<file path="src/rtl/x74_pkg.sv">
// Shared constants and types for the 74194 command sequencer.
package x74_pkg;

    // Command opcodes; 6 and 7 are illegal.
    localparam logic [2:0] OP_LOAD  = 3'd0;
    localparam logic [2:0] OP_SHR   = 3'd1;
    localparam logic [2:0] OP_SHL   = 3'd2;
    localparam logic [2:0] OP_ROR   = 3'd3;
    localparam logic [2:0] OP_ROL   = 3'd4;
    localparam logic [2:0] OP_CLEAR = 3'd5;

    // Register mode as {s1,s0}.
    localparam logic [1:0] MODE_HOLD = 2'b00;
    localparam logic [1:0] MODE_SHR  = 2'b01;
    localparam logic [1:0] MODE_SHL  = 2'b10;
    localparam logic [1:0] MODE_LOAD = 2'b11;

    typedef enum logic [1:0] {
        ST_IDLE = 2'd0,
        ST_RUN  = 2'd1,
        ST_RESP = 2'd2
    } state_t;

    // True for the four ops that take a shift count.
    function automatic logic is_shift_op(input logic [2:0] op);
        return (op == OP_SHR) || (op == OP_SHL) || (op == OP_ROR) || (op == OP_ROL);
    endfunction

    // Register mode used while an op is running. Right-moving ops share
    // MODE_SHR and left-moving ops share MODE_SHL; only the serial input differs.
    function automatic logic [1:0] op_mode(input logic [2:0] op);
        logic [1:0] m;
        m = MODE_HOLD;
        case (op)
            OP_LOAD:        m = MODE_LOAD;
            OP_SHR, OP_ROR: m = MODE_SHR;
            OP_SHL, OP_ROL: m = MODE_SHL;
            default:        m = MODE_HOLD;
        endcase
        return m;
    endfunction

endpackage

</file>
<file path="src/rtl/x74_194_seq.sv">
// Command sequencer for a 74194-style shift register. Accepts one
// load/shift/rotate/clear command per handshake, drives the register's mode,
// serial, parallel and clear inputs for the requested number of edges, then
// presents the register contents on a valid/ready response channel.
module x74_194_seq
    import x74_pkg::*;
#(
    parameter int CNT_W = 3
) (
    input  logic             ck,
    input  logic             clr,
    // command channel
    input  logic             cmd_valid,
    output logic             cmd_ready,
    input  logic [2:0]       cmd_op,
    input  logic [3:0]       cmd_data,
    input  logic [CNT_W-1:0] cmd_cnt,
    input  logic             cmd_fill,
    // shift register outputs
    input  logic             qa,
    input  logic             qb,
    input  logic             qc,
    input  logic             qd,
    // shift register controls
    output logic             s0,
    output logic             s1,
    output logic             sli,
    output logic             sri,
    output logic             a,
    output logic             b,
    output logic             c,
    output logic             d,
    output logic             sr_clr_n,
    // response channel
    output logic             rsp_valid,
    input  logic             rsp_ready,
    output logic [3:0]       rsp_q,
    output logic             rsp_err
);

    state_t           state;
    logic [1:0]       mode;
    logic [3:0]       par;
    logic [2:0]       op_r;
    logic             fill_r;
    logic [CNT_W-1:0] cnt;
    logic             err_r;
    logic             clr_n_r;
    logic             rdy;

    assign {s1, s0}     = mode;
    assign {a, b, c, d} = par;
    assign sr_clr_n     = clr_n_r;
    assign cmd_ready    = rdy;
    assign rsp_valid    = (state == ST_RESP);
    assign rsp_err      = err_r;

    // The register holds during RESP, so its outputs are a stable response.
    assign rsp_q = {qa, qb, qc, qd};

    // Rotates close the loop through the register itself; plain shifts feed
    // the fill bit captured with the command.
    assign sri = (op_r == OP_ROR) ? qd : fill_r;
    assign sli = (op_r == OP_ROL) ? qa : fill_r;

    // Command FSM: IDLE accepts, RUN counts register edges, RESP waits for the consumer.
    always_ff @(posedge ck) begin
        if (clr) begin
            state   <= ST_IDLE;
            mode    <= MODE_HOLD;
            par     <= 4'b0000;
            op_r    <= OP_LOAD;
            fill_r  <= 1'b0;
            cnt     <= '0;
            err_r   <= 1'b0;
            clr_n_r <= 1'b0;
            rdy     <= 1'b0;
        end else begin
            // Clear pulse lasts exactly one cycle unless re-armed below.
            clr_n_r <= 1'b1;
            case (state)
                ST_IDLE: begin
                    rdy <= 1'b1;
                    if (cmd_valid && rdy) begin
                        rdy    <= 1'b0;
                        par    <= cmd_data;
                        op_r   <= cmd_op;
                        fill_r <= cmd_fill;
                        cnt    <= (cmd_op == OP_LOAD) ? CNT_W'(1) : cmd_cnt;
                        if (cmd_op == OP_LOAD) begin
                            mode  <= MODE_LOAD;
                            state <= ST_RUN;
                        end else if (is_shift_op(cmd_op)) begin
                            // A zero count completes without touching the register.
                            if (cmd_cnt == '0) begin
                                state <= ST_RESP;
                            end else begin
                                mode  <= op_mode(cmd_op);
                                state <= ST_RUN;
                            end
                        end else if (cmd_op == OP_CLEAR) begin
                            clr_n_r <= 1'b0;
                            state   <= ST_RESP;
                        end else begin
                            err_r <= 1'b1;
                            state <= ST_RESP;
                        end
                    end
                end
                ST_RUN: begin
                    // Decrement saturates at zero; the last active edge is the one seeing 1.
                    if (cnt != '0) begin
                        cnt <= cnt - CNT_W'(1);
                    end
                    if (cnt <= CNT_W'(1)) begin
                        mode  <= MODE_HOLD;
                        state <= ST_RESP;
                    end
                end
                ST_RESP: begin
                    if (rsp_ready) begin
                        err_r <= 1'b0;
                        rdy   <= 1'b1;
                        state <= ST_IDLE;
                    end
                end
                default: begin
                    mode  <= MODE_HOLD;
                    state <= ST_IDLE;
                end
            endcase
        end
    end

endmodule

</file>
<file path="config.mk">
export PLATFORM = ihp-sg13g2
export DESIGN_NAME = x74_194_seq
export DESIGN_NICKNAME = d
export VERILOG_FILES = /design/src/rtl/x74_pkg.sv /design/src/rtl/x74_194_seq.sv
export SDC_FILE = /design/constraint.sdc
export NUM_CORES = 1
export LEC_CHECK = 0
export ABC_CLOCK_PERIOD_IN_PS = 1000
export CAP_MARGIN = 5
export CORE_AREA = 25 25 88 91
export CTS_BUF_LIST = sg13g2_buf_8
export DETAILED_ROUTE_END_ITERATION = 8
export DIE_AREA = 0 0 113 116
export DONT_BUFFER_PORTS = 1
export PLACE_DENSITY_LB_ADDON = 0.08
export SLEW_MARGIN = 25
export SYNTH_ARGS = -nofsm -noshare
export SYNTH_HDL_FRONTEND = slang
export SYNTH_SLANG_ARGS = --single-unit
</file>
<file path="constraint.sdc">
create_clock -name ck -period 1 [get_ports ck]
set_input_delay 0.05 -clock ck [delete_from_list [all_inputs] [get_ports ck]]
set_output_delay 0.05 -clock ck [all_outputs]
set_load 0.01 [all_outputs]
</file>
<file path="ihp-sg13g2_excerpts/config.mk">
# Some lines of ihp-sg13g2/config.mk
# The design's config.mk overrides what is set with ?=.
export DONT_USE_CELLS += \
sg13g2_lgcp_1 \
sg13g2_sighold \
sg13g2_slgcp_1 \
sg13g2_dfrbp_2
export IO_PLACER_V ?= Metal2
export IO_PLACER_H ?= Metal3
export CORE_MARGIN ?= 17.5
export PLACE_DENSITY ?= 0.65
export MIN_ROUTING_LAYER    ?= Metal2
export MAX_ROUTING_LAYER    ?= Metal5
</file>
<file path="ihp-sg13g2_excerpts/tech.lef">
# Some lines of ihp-sg13g2/lef/sg13g2_tech.lef
LAYER Metal1
  TYPE ROUTING ;
  DIRECTION HORIZONTAL ;
  PITCH 0.42 ;
  WIDTH 0.16 ;
END Metal1
LAYER Metal2
  TYPE ROUTING ;
  DIRECTION VERTICAL ;
  PITCH 0.48 ;
  WIDTH 0.20 ;
END Metal2
LAYER Metal3
  TYPE ROUTING ;
  DIRECTION HORIZONTAL ;
  PITCH 0.42 ;
  WIDTH 0.20 ;
END Metal3
LAYER Metal4
  TYPE ROUTING ;
  DIRECTION VERTICAL ;
  PITCH 0.48 ;
  WIDTH 0.20 ;
END Metal4
LAYER Metal5
  TYPE ROUTING ;
  DIRECTION HORIZONTAL ;
  PITCH 0.42 ;
  WIDTH 0.20 ;
END Metal5
# Some lines of ihp-sg13g2/lef/sg13g2_stdcell.lef
SITE CoreSite
  CLASS CORE ;
  SIZE 0.48 BY 3.78 ;
END CoreSite
</file>
<file path="ihp-sg13g2_excerpts/setRC.tcl">
# Some lines of ihp-sg13g2/setRC.tcl
# kohm/um and pF/um, for estimates until the routed wires are extracted.
set_layer_rc -layer Metal2 -resistance 2.53519E-03 -capacitance 1.69121E-04
set_layer_rc -layer Metal3 -resistance 1.54329E-03 -capacitance 1.82832E-04
set_layer_rc -layer Metal4 -resistance 6.31424E-04 -capacitance 1.66454E-04
set_layer_rc -layer Metal5 -resistance 6.84051E-04 -capacitance 8.57431E-05
set_wire_rc -signal -resistance 2.07259E-03 -capacitance 1.73072E-04
set_wire_rc -clock -resistance 2.48603E-03 -capacitance 1.44812E-04
</file>
<file path="ihp-sg13g2_excerpts/cells.lib">
/* An excerpt, not the whole library; the values are those that the flow read. It holds, for a
   selection of cell families, the type with the most total area after synthesis (run 1). It also
   covers part of the worst setup path after synthesis (run 1). Some of that path's arcs have their
   delay table, with only the index points near the path's slews and loads. Where several tables fit
   an arc's edges, the slowest sets its delay; tables that set no delay on this path are left out.
   Further tables are examples, with their first few index points only. Other cells, attributes and
   tables are omitted. */
/* ihp-sg13g2/lib/sg13g2_stdcell_typ_1p20V_25C.lib */
library (sg13g2_stdcell_typ_1p20V_25C) {
  delay_model : table_lookup;
  capacitive_load_unit (1,pf);
  leakage_power_unit : "1pW";
  time_unit : "1ns";
  voltage_unit : "1V";
  nom_temperature : 25;
  nom_voltage : 1.2;
  operating_conditions (sg13g2_stdcell_typ_1p20V_25C) {
    process : 1;
    temperature : 25;
    voltage : 1.2;
  }
  lu_table_template (TIMING_DELAY_7x7ds1) {
    variable_1 : input_net_transition;
    variable_2 : total_output_net_capacitance;
  }
  power_lut_template (passive_POWER_7x1ds1) {
    variable_1 : input_transition_time;
  }
  cell (sg13g2_a21o_1) {
    area : 12.7008;
    pin (X) {
      direction : "output";
      function : "((A1*A2)+B1)";
      timing () {
        related_pin : "A1";
        timing_sense : positive_unate;
        timing_type : combinational;
        when : "!B1";
        cell_fall (TIMING_DELAY_7x7ds1) {
          index_1 ("0.0966, 0.174");
          index_2 ("0.001, 0.0234, 0.039");
          values ( \
            "0.121914, 0.18623, 0.222115", \
            "0.142003, 0.208081, 0.244239" \
          );
        }
      }
    }
    pin (A1) {
      direction : "input";
      capacitance : 0.00271758;
      rise_capacitance : 0.00270998;
      fall_capacitance : 0.00272519;
    }
    pin (A2) {
      direction : "input";
      capacitance : 0.00280734;
      rise_capacitance : 0.00285139;
      fall_capacitance : 0.00276328;
    }
    pin (B1) {
      direction : "input";
      capacitance : 0.00263163;
      rise_capacitance : 0.00269596;
      fall_capacitance : 0.00256731;
    }
  }
  cell (sg13g2_a21oi_1) {
    area : 9.072;
    cell_leakage_power : 114.477;
    pin (Y) {
      direction : "output";
      function : "!((A1*A2)+B1)";
      timing () {
        related_pin : "A1";
        timing_sense : negative_unate;
        timing_type : combinational;
        cell_rise (TIMING_DELAY_7x7ds1) {
          index_1 ("0.0186, 0.0966, 0.174");
          index_2 ("0.001, 0.0234");
          values ( \
            "0.0469102, 0.178703", \
            "0.0726478, 0.211162", \
            "0.0867366, 0.238452" \
          );
        }
      }
    }
    pin (A1) {
      direction : "input";
      capacitance : 0.00301392;
      rise_capacitance : 0.00298592;
      fall_capacitance : 0.00304192;
    }
    pin (A2) {
      direction : "input";
      capacitance : 0.00304949;
      rise_capacitance : 0.00309582;
      fall_capacitance : 0.00300316;
    }
    pin (B1) {
      direction : "input";
      capacitance : 0.00287829;
      rise_capacitance : 0.0029488;
      fall_capacitance : 0.00280779;
    }
  }
  cell (sg13g2_buf_4) {
    area : 14.5152;
    pin (X) {
      direction : "output";
      function : "A";
      timing () {
        related_pin : "A";
        timing_sense : positive_unate;
        timing_type : combinational;
        cell_fall (TIMING_DELAY_7x7ds1) {
          index_1 ("0.0186, 0.0966");
          index_2 ("0.001, 0.0936");
          values ( \
            "0.0624446, 0.126646", \
            "0.0998451, 0.165055" \
          );
        }
      }
    }
    pin (A) {
      direction : "input";
      capacitance : 0.00370215;
      rise_capacitance : 0.0038592;
      fall_capacitance : 0.00354511;
    }
  }
  cell (sg13g2_dfrbpq_1) {
    area : 48.9888;
    cell_leakage_power : 510.516;
    pin (Q) {
      direction : "output";
      function : "IQ";
      timing () {
        related_pin : "CLK";
        timing_sense : non_unate;
        timing_type : rising_edge;
        cell_fall (TIMING_DELAY_7x7ds1) {
          index_1 ("0.0186, 0.0966");
          index_2 ("0.001, 0.0234, 0.039");
          values ( \
            "0.154285, 0.209118, 0.243731", \
            "0.191894, 0.246853, 0.281603" \
          );
        }
      }
    }
    pin (CLK) {
      direction : "input";
      capacitance : 0.00276968;
      rise_capacitance : 0.00296935;
      fall_capacitance : 0.00253673;
      internal_power () {
        rise_power (passive_POWER_7x1ds1) {
          index_1 ("0.0186, 0.0966, 0.174");
          values ( \
            "0.0110468, 0.0106605, 0.0106869" \
          );
        }
      }
    }
    pin (D) {
      direction : "input";
      capacitance : 0.00141962;
      rise_capacitance : 0.00140953;
      fall_capacitance : 0.00142972;
    }
    pin (RESET_B) {
      direction : "input";
      capacitance : 0.00508666;
      rise_capacitance : 0.00509659;
      fall_capacitance : 0.00507838;
    }
    ff (IQ,IQN) {
      clear : "RESET_B'";
      clocked_on : "CLK";
      next_state : "D";
    }
  }
  cell (sg13g2_mux2_1) {
    area : 18.144;
    cell_leakage_power : 246.339;
    pin (X) {
      direction : "output";
      function : "(!S*A0)+(S*A1)";
    }
    pin (A0) {
      direction : "input";
      capacitance : 0.00278055;
      rise_capacitance : 0.00282301;
      fall_capacitance : 0.00273808;
    }
    pin (A1) {
      direction : "input";
      capacitance : 0.00288461;
      rise_capacitance : 0.0029269;
      fall_capacitance : 0.00284232;
    }
    pin (S) {
      direction : "input";
      capacitance : 0.00505031;
      rise_capacitance : 0.00509659;
      fall_capacitance : 0.00500403;
    }
  }
  cell (sg13g2_nand2_1) {
    area : 7.2576;
    cell_leakage_power : 81.2456;
    pin (Y) {
      direction : "output";
      function : "!(A*B)";
    }
    pin (A) {
      direction : "input";
      capacitance : 0.00288593;
      rise_capacitance : 0.00292764;
      fall_capacitance : 0.00284422;
    }
    pin (B) {
      direction : "input";
      capacitance : 0.00297812;
      rise_capacitance : 0.00309603;
      fall_capacitance : 0.0028602;
    }
  }
  cell (sg13g2_nand3b_1) {
    area : 12.7008;
    pin (Y) {
      direction : "output";
      function : "!(!A_N*B*C)";
      timing () {
        related_pin : "A_N";
        timing_sense : positive_unate;
        timing_type : combinational;
        cell_fall (TIMING_DELAY_7x7ds1) {
          index_1 ("0.0186, 0.0966");
          index_2 ("0.001, 0.0234");
          values ( \
            "0.0761481, 0.214057", \
            "0.107709, 0.245637" \
          );
        }
      }
    }
    pin (A_N) {
      direction : "input";
      capacitance : 0.00222256;
      rise_capacitance : 0.00225252;
      fall_capacitance : 0.00219259;
    }
    pin (B) {
      direction : "input";
      capacitance : 0.00297309;
      rise_capacitance : 0.00307879;
      fall_capacitance : 0.00286738;
    }
    pin (C) {
      direction : "input";
      capacitance : 0.00298984;
      rise_capacitance : 0.00311115;
      fall_capacitance : 0.00286853;
    }
  }
  cell (sg13g2_nor3_1) {
    area : 9.072;
    cell_leakage_power : 95.0841;
    pin (Y) {
      direction : "output";
      function : "!(A+B+C)";
    }
    pin (A) {
      direction : "input";
      capacitance : 0.00301098;
      rise_capacitance : 0.00297013;
      fall_capacitance : 0.00305182;
    }
    pin (B) {
      direction : "input";
      capacitance : 0.00302226;
      rise_capacitance : 0.00301265;
      fall_capacitance : 0.00303188;
    }
    pin (C) {
      direction : "input";
      capacitance : 0.00289876;
      rise_capacitance : 0.00297618;
      fall_capacitance : 0.00282134;
    }
  }
  cell (sg13g2_or3_1) {
    area : 12.7008;
    pin (X) {
      direction : "output";
      function : "(A+B+C)";
      timing () {
        related_pin : "B";
        timing_sense : positive_unate;
        timing_type : combinational;
        cell_fall (TIMING_DELAY_7x7ds1) {
          index_1 ("0.0186, 0.0966");
          index_2 ("0.001, 0.0234");
          values ( \
            "0.128107, 0.203094", \
            "0.156272, 0.231527" \
          );
        }
      }
    }
    pin (A) {
      direction : "input";
      capacitance : 0.00259423;
      rise_capacitance : 0.00260481;
      fall_capacitance : 0.00258366;
    }
    pin (B) {
      direction : "input";
      capacitance : 0.00252763;
      rise_capacitance : 0.00256438;
      fall_capacitance : 0.00249088;
    }
    pin (C) {
      direction : "input";
      capacitance : 0.00240308;
      rise_capacitance : 0.00249939;
      fall_capacitance : 0.00230678;
    }
  }
}
</file>
# Use of the excerpt's cells after synthesis (run 1)
synth_cell_usage:
  columns: ["lib_cell", "count", "total_area_um2"]
  rows:
  - ["dfrbpq_1", 18, 881.8]
  - ["a21oi_1", 18, 163.3]
  - ["nand2_1", 18, 130.6]
  - ["mux2_1", 4, 72.6]
  - ["nor3_1", 7, 63.5]
  - ["a21o_1", 2, 25.4]
  - ["nand3b_1", 2, 25.4]
  - ["buf_4", 1, 14.5]
  - ["or3_1", 1, 12.7]
  - ["other types (13)", 47, 399.2]
  - ["total", 118, 1789.0]

# Worst setup path after synthesis (run 1), arc by arc
# OpenSTA, ideal clock, no wires.
synth_launch:
  path_type: "register -> register"
  launch_clk_at_ns: 0.0000
synth_arcs:
  columns: ["lib_cell", "pins", "edges", "input_transition_ns", "fanout", "load_pF", "arc_delay_ns", "t_out_ns"]
  rows:
  - ["dfrbpq_1", "CLK->Q", "rise->fall", 0.0000, 1, 0.0036, 0.1515, 0.1515]
  - ["buf_4", "A->X", "fall->fall", 0.0218, 10, 0.0266, 0.0818, 0.2333]
  - ["nand3b_1", "A_N->Y", "fall->fall", 0.0351, 4, 0.0134, 0.1591, 0.3924]
  - ["a21o_1", "A1->X", "fall->fall", 0.1371, 4, 0.0116, 0.1634, 0.5558]
  - ["or3_1", "B->X", "fall->fall", 0.0532, 1, 0.0030, 0.1474, 0.7032]
  - ["a21oi_1", "A1->Y", "fall->rise", 0.0346, 1, 0.0014, 0.0546, 0.7578]
synth_path_end:
  arrival_ns: 0.7578
  required_time_ns: 0.8738
  slack_ns: 0.1160

==> out/qor.yml, run 1 <==
floorplanning:
  dieHeight_um: 116
  core_um2: 4010
  die_width_um: 113
  rows: 17
  floorplan.tapcells: 0
  starting_utilization_of_the_core_area: 0.4462
  num_io_pins: 35
  design.die.area_um2: 13110
finish:
  stdcell_count: 144
  antenna-diode-count: 0
  layout-area-overhead-vs-synth_pct: 15.82
  final_net_count: 163
  final_layout_size_suffix_gt1_frac: 0.06250
  final.fill_count: 253
clocking:
  cts_htree_levels: 2
  clk_pin_slew_ns: 0.03
  cts_tree: "built"
  insertion_delay_ns: 0.14
  cts_buffer_count: 5
  cts_root_buffer: "sg13g2_buf_8"
  max-clock-path-buffers: 2
  post_cts.repair.setup_buffers: 0
  clock-sinks: 18
detailed_routing:
  count_of_nets_left_with_antenna_violations_after_detail_routing: 0
  detailedRoute.firstPassIterationCount: 4
  routed-via-count: 770
  route.final.wire_length_um: 3482
  viasPerCell: 5.347
  drc: 0
  drt-initial-drc-count: 41
  route.detailed.wl_per_inst_um: 24.18
sta:
  timing.final.crit_period_ns: 0.9450
  fin_skew_ns: 0.001314
  final.setup.tns_ns: 0
  drv_fanout: 0
  drv_slew: 0
  maxSlewHeadroom: 0.9012
  rsz0062_at_grt: "yes"
  whs_ns: 0.01802
  max_freq_mhz: 1058
  timing.final.crit_share: 0.9450
  timing.final.hold_violations: 0
  timing.final.setup_violations: 0
  worst_pin_slew_ns: 0.2478
synth:
  ys.warnings.count: 1
  yosys-top-cells-area: "sg13g2_dfrbpq_1, sg13g2_a21oi_1, sg13g2_nand2_1"
  synth_simple_gate_area_share: 0.2576
  dominant_combinational_cell_family_by_area_after_synthesis: "simple AND/OR/NAND/NOR gates"
  postSynthCellCount: 118
  synth_flop_cell: "sg13g2_dfrbpq_1"
  mappedNetlistArea_um2: 1789
  yosys-top-cells-count: "sg13g2_a21oi_1, sg13g2_dfrbpq_1, sg13g2_nand2_1"
  netlist.top_cell.by_area: "sg13g2_dfrbpq_1"
  synth_top_area_share: 0.4929
  synth.area.mux_share: 0.04057
  synthXorXnorAreaFrac: 0
  synth_compound_gate_area_share: 0.1491
  ys_seq_area_frac: 0.4929
  postSynthRegisterBits: 18
  avgSynthCellArea_um2: 15.16
  synthDistinctLibCells: 22
setup_path:
  worst_setup_path_end_kind: "flip-flop"
  worst_setup_path_start_kind: "flip-flop"
  worst-setup-path-type: "flip-flop to flip-flop"
  worstPathRequired_ns: 1.02
  critical_path_arrival_ns: 0.97
  crit_start: "state[0]$_SDFFE_PP0P_"
  crit_fanout: 4
  reg2reg_from: "state[0]$_SDFFE_PP0P_"
global_route:
  first_pass_grt_wire_length_um: 5580
  grtUsagemetal4: 0
  fraction_of_metal3_tracks_used_by_global_routing: 0.06495
  grt_busiest_layer: "Metal2"
  metal2_usage: 0.09986
  globalRouteTotalUtil: 0.04039
  antenna_found_initial: 0
  largest_net_degree_at_the_start_of_global_routing: 15
  grt_pass1_vias: 807
  gr-total-overflow: 0
placement:
  place.gp.congestion: 0.5058
  dp.final_hpwl_um: 2769
  port_buffers: 0
  post-place-cells: 134
pwr:
  fin_total_pwr_mw: 1.768
  power_leakage_nw: 126.0
  vdd_ir_drop_max_mv: 6.739
  power.density_nw_per_um2: 853.4
hold_path:
  min-delay-start: "cmd_fill"
  min_path_type: "primary input to flip-flop"
run_status:
  result_of_the_run: "completed"
run:
  max_cap_viol_count: 0
[kinds of logic (layout without fill, tap and decap cells)]
group	after synthesis	in the layout
mux	4	4
flops	18	18
other cells	1	18
simple gates	54	54
compound gates	28	28
buf+inv	13	22
[per-layer routing]
metal   vias up  routed length (um)
Metal5        -                   0
Metal4        0                  14
Metal3        6                1621
Metal2      323                1845
Metal1      441                   -
[worst max-delay path, stage by stage, from the launching register on]
cell,delay (ns)
sg13g2_dfrbpq_1,0.17
sg13g2_nand3b_1,0.19
sg13g2_nor2_2,0.14
sg13g2_o21ai_1,0.16
sg13g2_mux2_1,0.17
[layout by cell type, fill, tap and decap left out, types with 2 or more instances in the layout]
cell type / netlist / routed
sg13g2_nand2_1: 18 / 18
sg13g2_and2_1: 6 / 6
sg13g2_a21oi_1: 18 / 18
sg13g2_or2_1: 6 / 6
sg13g2_nor2b_1: 4 / 3
sg13g2_tiehi: 1 / 18
sg13g2_buf_1: 7 / 9
sg13g2_a21o_1: 2 / 2
sg13g2_nor2_1: 5 / 5
sg13g2_dfrbpq_1: 18 / 18
sg13g2_mux2_1: 4 / 4
sg13g2_inv_1: 3 / 5
sg13g2_buf_8: 0 / 5
sg13g2_nand3b_1: 2 / 2
sg13g2_buf_4: 1 / 2
sg13g2_nand2b_1: 2 / 2
sg13g2_nor3_1: 7 / 7
sg13g2_o21ai_1: 7 / 7
sg13g2_nand3_1: 2 / 2
[layout make-up]
type / count / area [um2] / area share
Sequential cell: 18 / 881.8 / 0.4256
Multi-Input combinational cell: 86 / 803.8 / 0.3879
Tie cell: 18 / 130.6 / 0.06305
Clock buffer: 5 / 117.9 / 0.05692
Timing Repair Buffer: 12 / 110.7 / 0.05341
Inverter: 3 / 16.33 / 0.007881
Clock inverter: 2 / 10.89 / 0.005254
[flip-flops by register name (all words and copies together), names as in the netlist]
name       flops
rsp_err        1
state          2
cmd_ready      1
sr_clr_n       1
cnt            3
op_r           3
mode           2
par            4
fill_r         1
[power breakdown]
part | internal [mW] | switching, mW
Combinational | 0.0675 | 0.0802
Clock | 0.373 | 0.193
Sequential | 1.03 | 0.0241
[what timing repair did]
item,4_1_cts,5_1_grt
hold buffers,1,0
hold endpoints to repair,14,0
setup endpoints to repair,0,9
resized for setup,0,3
[stage by stage]
step           utilization  area (um2)  worst slack [ns]
4_1_cts             0.5104        2047          0.006279
2_1_floorplan            -        1912            0.1160
3_3_place_gp        0.4742        1901           0.06717
5_1_grt             0.5167        2072          -0.01591
3_5_place_dp        0.4742        1901           0.02494
6_report            0.5167        2072           0.05498
[path summary, 6_finish.rpt]
path / to / slack (ns) / cells after the start
setup reg to reg: mode[1]$_SDFFE_PP0P_ / 0.05 / 4
setup / recovery: mode[1]$_SDFFE_PP0P_ / 0.05 / 4
hold / removal: fill_r$_SDFFE_PP0P_ / 0.02 / 2
hold reg to reg: op_r[2]$_SDFFE_PP0P_ / 0.30 / 2
No activity file was read; power rests on OpenSTA's default activity.
==> inputs of run 2 (changes only) <==
PLACE_DENSITY_LB_ADDON = default   (was 0.08)
SKIP_CTS_REPAIR_TIMING = 1   (was default)
==> run 2 against run 1 <==
  * Die area unchanged
  * Setup slack improved by 0.033 ns
  * Global-route usage increased by 0.070 points
  * The flow now finishes with violations (max-fanout violations)
  * Sequential power about the same
  * Hold slack improved by 0.0059 ns
  * Design area decreased by 0.79%
  * Cell count decreased by 1.4%
  * Highest routed layer unchanged
  * Clock power increased by 0.7%
  * Core utilization decreased by 0.41 points
  * Non-clock buffer count decreased by 2
==> out/qor.yml, run 2 (synthesis results as in run 1) <==
finish:
  final_layout_size_suffix_gt1_frac: 0.06338  # was 0.06250
  ff_latch_area_um2: 881.8  # unchanged
  final.fill_count: 238  # was 253
  antenna-diode-count: 0  # unchanged
  mostFrequentLayoutCells: "sg13g2_nand2_1, sg13g2_a21oi_1, sg13g2_dfrbpq_1, sg13g2_tiehi"  # was sg13g2_nand2_1, sg13g2_a21oi_1, sg13g2_dfrbpq_1, sg13g2_tiehi, sg13g2_buf_1
  registers.top_by_ff_count: "par"  # unchanged
  post-route-util: 0.5127  # was 0.5167
  reg.largest.list: "par: 4 flops, cnt: 3 flops, op_r: 3 flops"  # unchanged
  multi_input_comb_area_um2: 800.2  # was 803.8 um2
  layout-area-overhead-vs-synth_pct: 14.91  # was 15.82%
  final_net_count: 161  # was 163
  largest_register_ff_count: 4  # unchanged
global_route:
  first_pass_grt_wire_length_um: 5680  # was 5580 um
  largest_net_degree_at_the_start_of_global_routing: 21  # was 15
  grt_pass1_vias: 825  # was 807
  gr-total-overflow: 0  # unchanged
  antenna_found_initial: 0  # unchanged
  globalRouteTotalUtil: 0.04110  # was 0.04039
sta:
  timing.final.hold_violations: 0  # unchanged
  timing.final.setup_violations: 0  # unchanged
  drv_slew: 0  # unchanged
  timing.final.crit_share: 0.9122  # was 0.9450
  drv_fanout: 1  # was 0
  whs_ns: 0.02393  # was 0.01802 ns
  maxSlewHeadroom: 0.8808  # was 0.9012
  max_freq_mhz: 1096  # was 1058 MHz
  worst_pin_slew_ns: 0.2989  # was 0.2478 ns
  timing.final.crit_period_ns: 0.9122  # was 0.9450 ns
  fin_skew_ns: 0.002306  # was 0.001314 ns
  timing.final.ws_setup_ns: 0.08782  # was 0.05498 ns
placement:
  place.gp.congestion: 0.5090  # was 0.5058
  port_buffers: 0  # unchanged
  dp.final_hpwl_um: 2911  # was 2769 um
  pre_cts_slack_ns: 0.05767  # was 0.02494 ns
detailed_routing:
  route.detailed.wl_per_inst_um: 25.27  # was 24.18 um
  detailedRoute.firstPassIterationCount: 4  # unchanged
  maxUsedRoutingLayer: "Metal4"  # unchanged
  routed-via-count: 812  # was 770
  dr_wl_metal3_um: 1654  # was 1621 um
  detail_route.wirelength.metal2_um: 1886  # was 1845 um
  route.metal4.wl_um: 47  # was 14 um
  drt-initial-drc-count: 126  # was 41
  count_of_nets_left_with_antenna_violations_after_detail_routing: 0  # unchanged
  drc: 0  # unchanged
  route.final.wire_length_um: 3588  # was 3482 um
  viasPerCell: 5.718  # was 5.347
clocking:
  cts_htree_levels: 2  # unchanged
  max-clock-path-buffers: 2  # unchanged
  clock-sinks: 18  # unchanged
  cts_buffer_count: 5  # unchanged
  cts_tree: "built"  # unchanged
  clk_pin_slew_ns: 0.03  # about the same
  insertion_delay_ns: 0.14  # about the same
  cts_root_buffer: "sg13g2_buf_8"  # unchanged
pwr:
  power.density_nw_per_um2: 861.7  # was 853.4 nW/um2
  power_leakage_nw: 129.3  # was 126.0 nW
  fin_total_pwr_mw: 1.771  # was 1.768 mW
  vdd_ir_drop_max_mv: 8.825  # was 6.739 mV
floorplanning:
  num_io_pins: 35  # unchanged
  starting_utilization_of_the_core_area: 0.4462  # unchanged
  rows: 17  # unchanged
  die_width_um: 113  # unchanged
  floorplan.tapcells: 0  # unchanged
  dieHeight_um: 116  # unchanged
  design.die.area_um2: 13110  # unchanged
  core_um2: 4010  # unchanged
run_status:
  violated_checks: "max-fanout violations"
  result_of_the_run: "finished, violations left"  # was completed
setup_path:
  worstPathRequired_ns: 1.01  # was 1.02 ns
  reg2reg_setup_slack_ns: 0.09  # was 0.05 ns
  worst_setup_path_end_kind: "flip-flop"  # unchanged
  critical_path_arrival_ns: 0.92  # was 0.97 ns
  crit_fanout: 7  # was 4
  worst_setup_path_start_kind: "flip-flop"  # unchanged
  worst-setup-path-type: "flip-flop to flip-flop"  # unchanged
hold_path:
  min_path_type: "primary input to flip-flop"  # unchanged
run:
  max_cap_viol_count: 0  # unchanged
[run 2: area by class of cell]
type / count / area share
Sequential cell: 18 / 0.4289
Tie cell: 18 / 0.06355
Timing Repair Buffer: 10 / 0.04766
Multi-Input combinational cell: 86 / 0.3892
Clock buffer: 5 / 0.05737
Clock inverter: 2 / 0.005296
Inverter: 3 / 0.007943
[run 2: critical path: stages (launching register included)]
cell	delay (ns)
sg13g2_dfrbpq_1	0.17
sg13g2_buf_1	0.13
sg13g2_nor2b_1	0.20
sg13g2_nor3_1	0.08
sg13g2_or3_1	0.14
sg13g2_a21oi_1	0.06
[run 2: power breakdown]
part           internal [mW]  switching (mW)  total (mW)
sequential              1.03          0.0249        1.05
clock                  0.374           0.197       0.570
combinational         0.0654          0.0808       0.146
[run 2: routing by layer]
layer / vias to the layer above / global-route usage
Metal1: 436 / -
Metal2: 362 / 0.09916
Metal3: 14 / 0.06803
Metal4: 0 / 0
Metal5: - / 0
[run 2: metrics by stage]
| stage | instance area [um2] | cells | TNS, ns |
|---|---|---|---|
| floorplan | 1912 | 135 | 0 |
| global placement | 1894 | 133 | 0 |
| detailed placement | 1894 | 133 | 0 |
| CTS | 2023 | 140 | 0 |
| global route | 2056 | 142 | -0.0002912 |
| finish | 2056 | 142 | 0 |
[run 2: final timing paths]
| path | from | to | cells past startpoint |
|---|---|---|---|
| worst min register to register | op_r[2]$_SDFFE_PP0P_ | op_r[2]$_SDFFE_PP0P_ | 2 |
| worst max register to register | state[0]$_SDFFE_PP0P_ | cnt[0]$_SDFFE_PP0P_ | 5 |
| worst min-delay path | cmd_data[0] | par[0]$_SDFFE_PP0P_ | 2 |
| worst max-delay path | state[0]$_SDFFE_PP0P_ | cnt[0]$_SDFFE_PP0P_ | 5 |
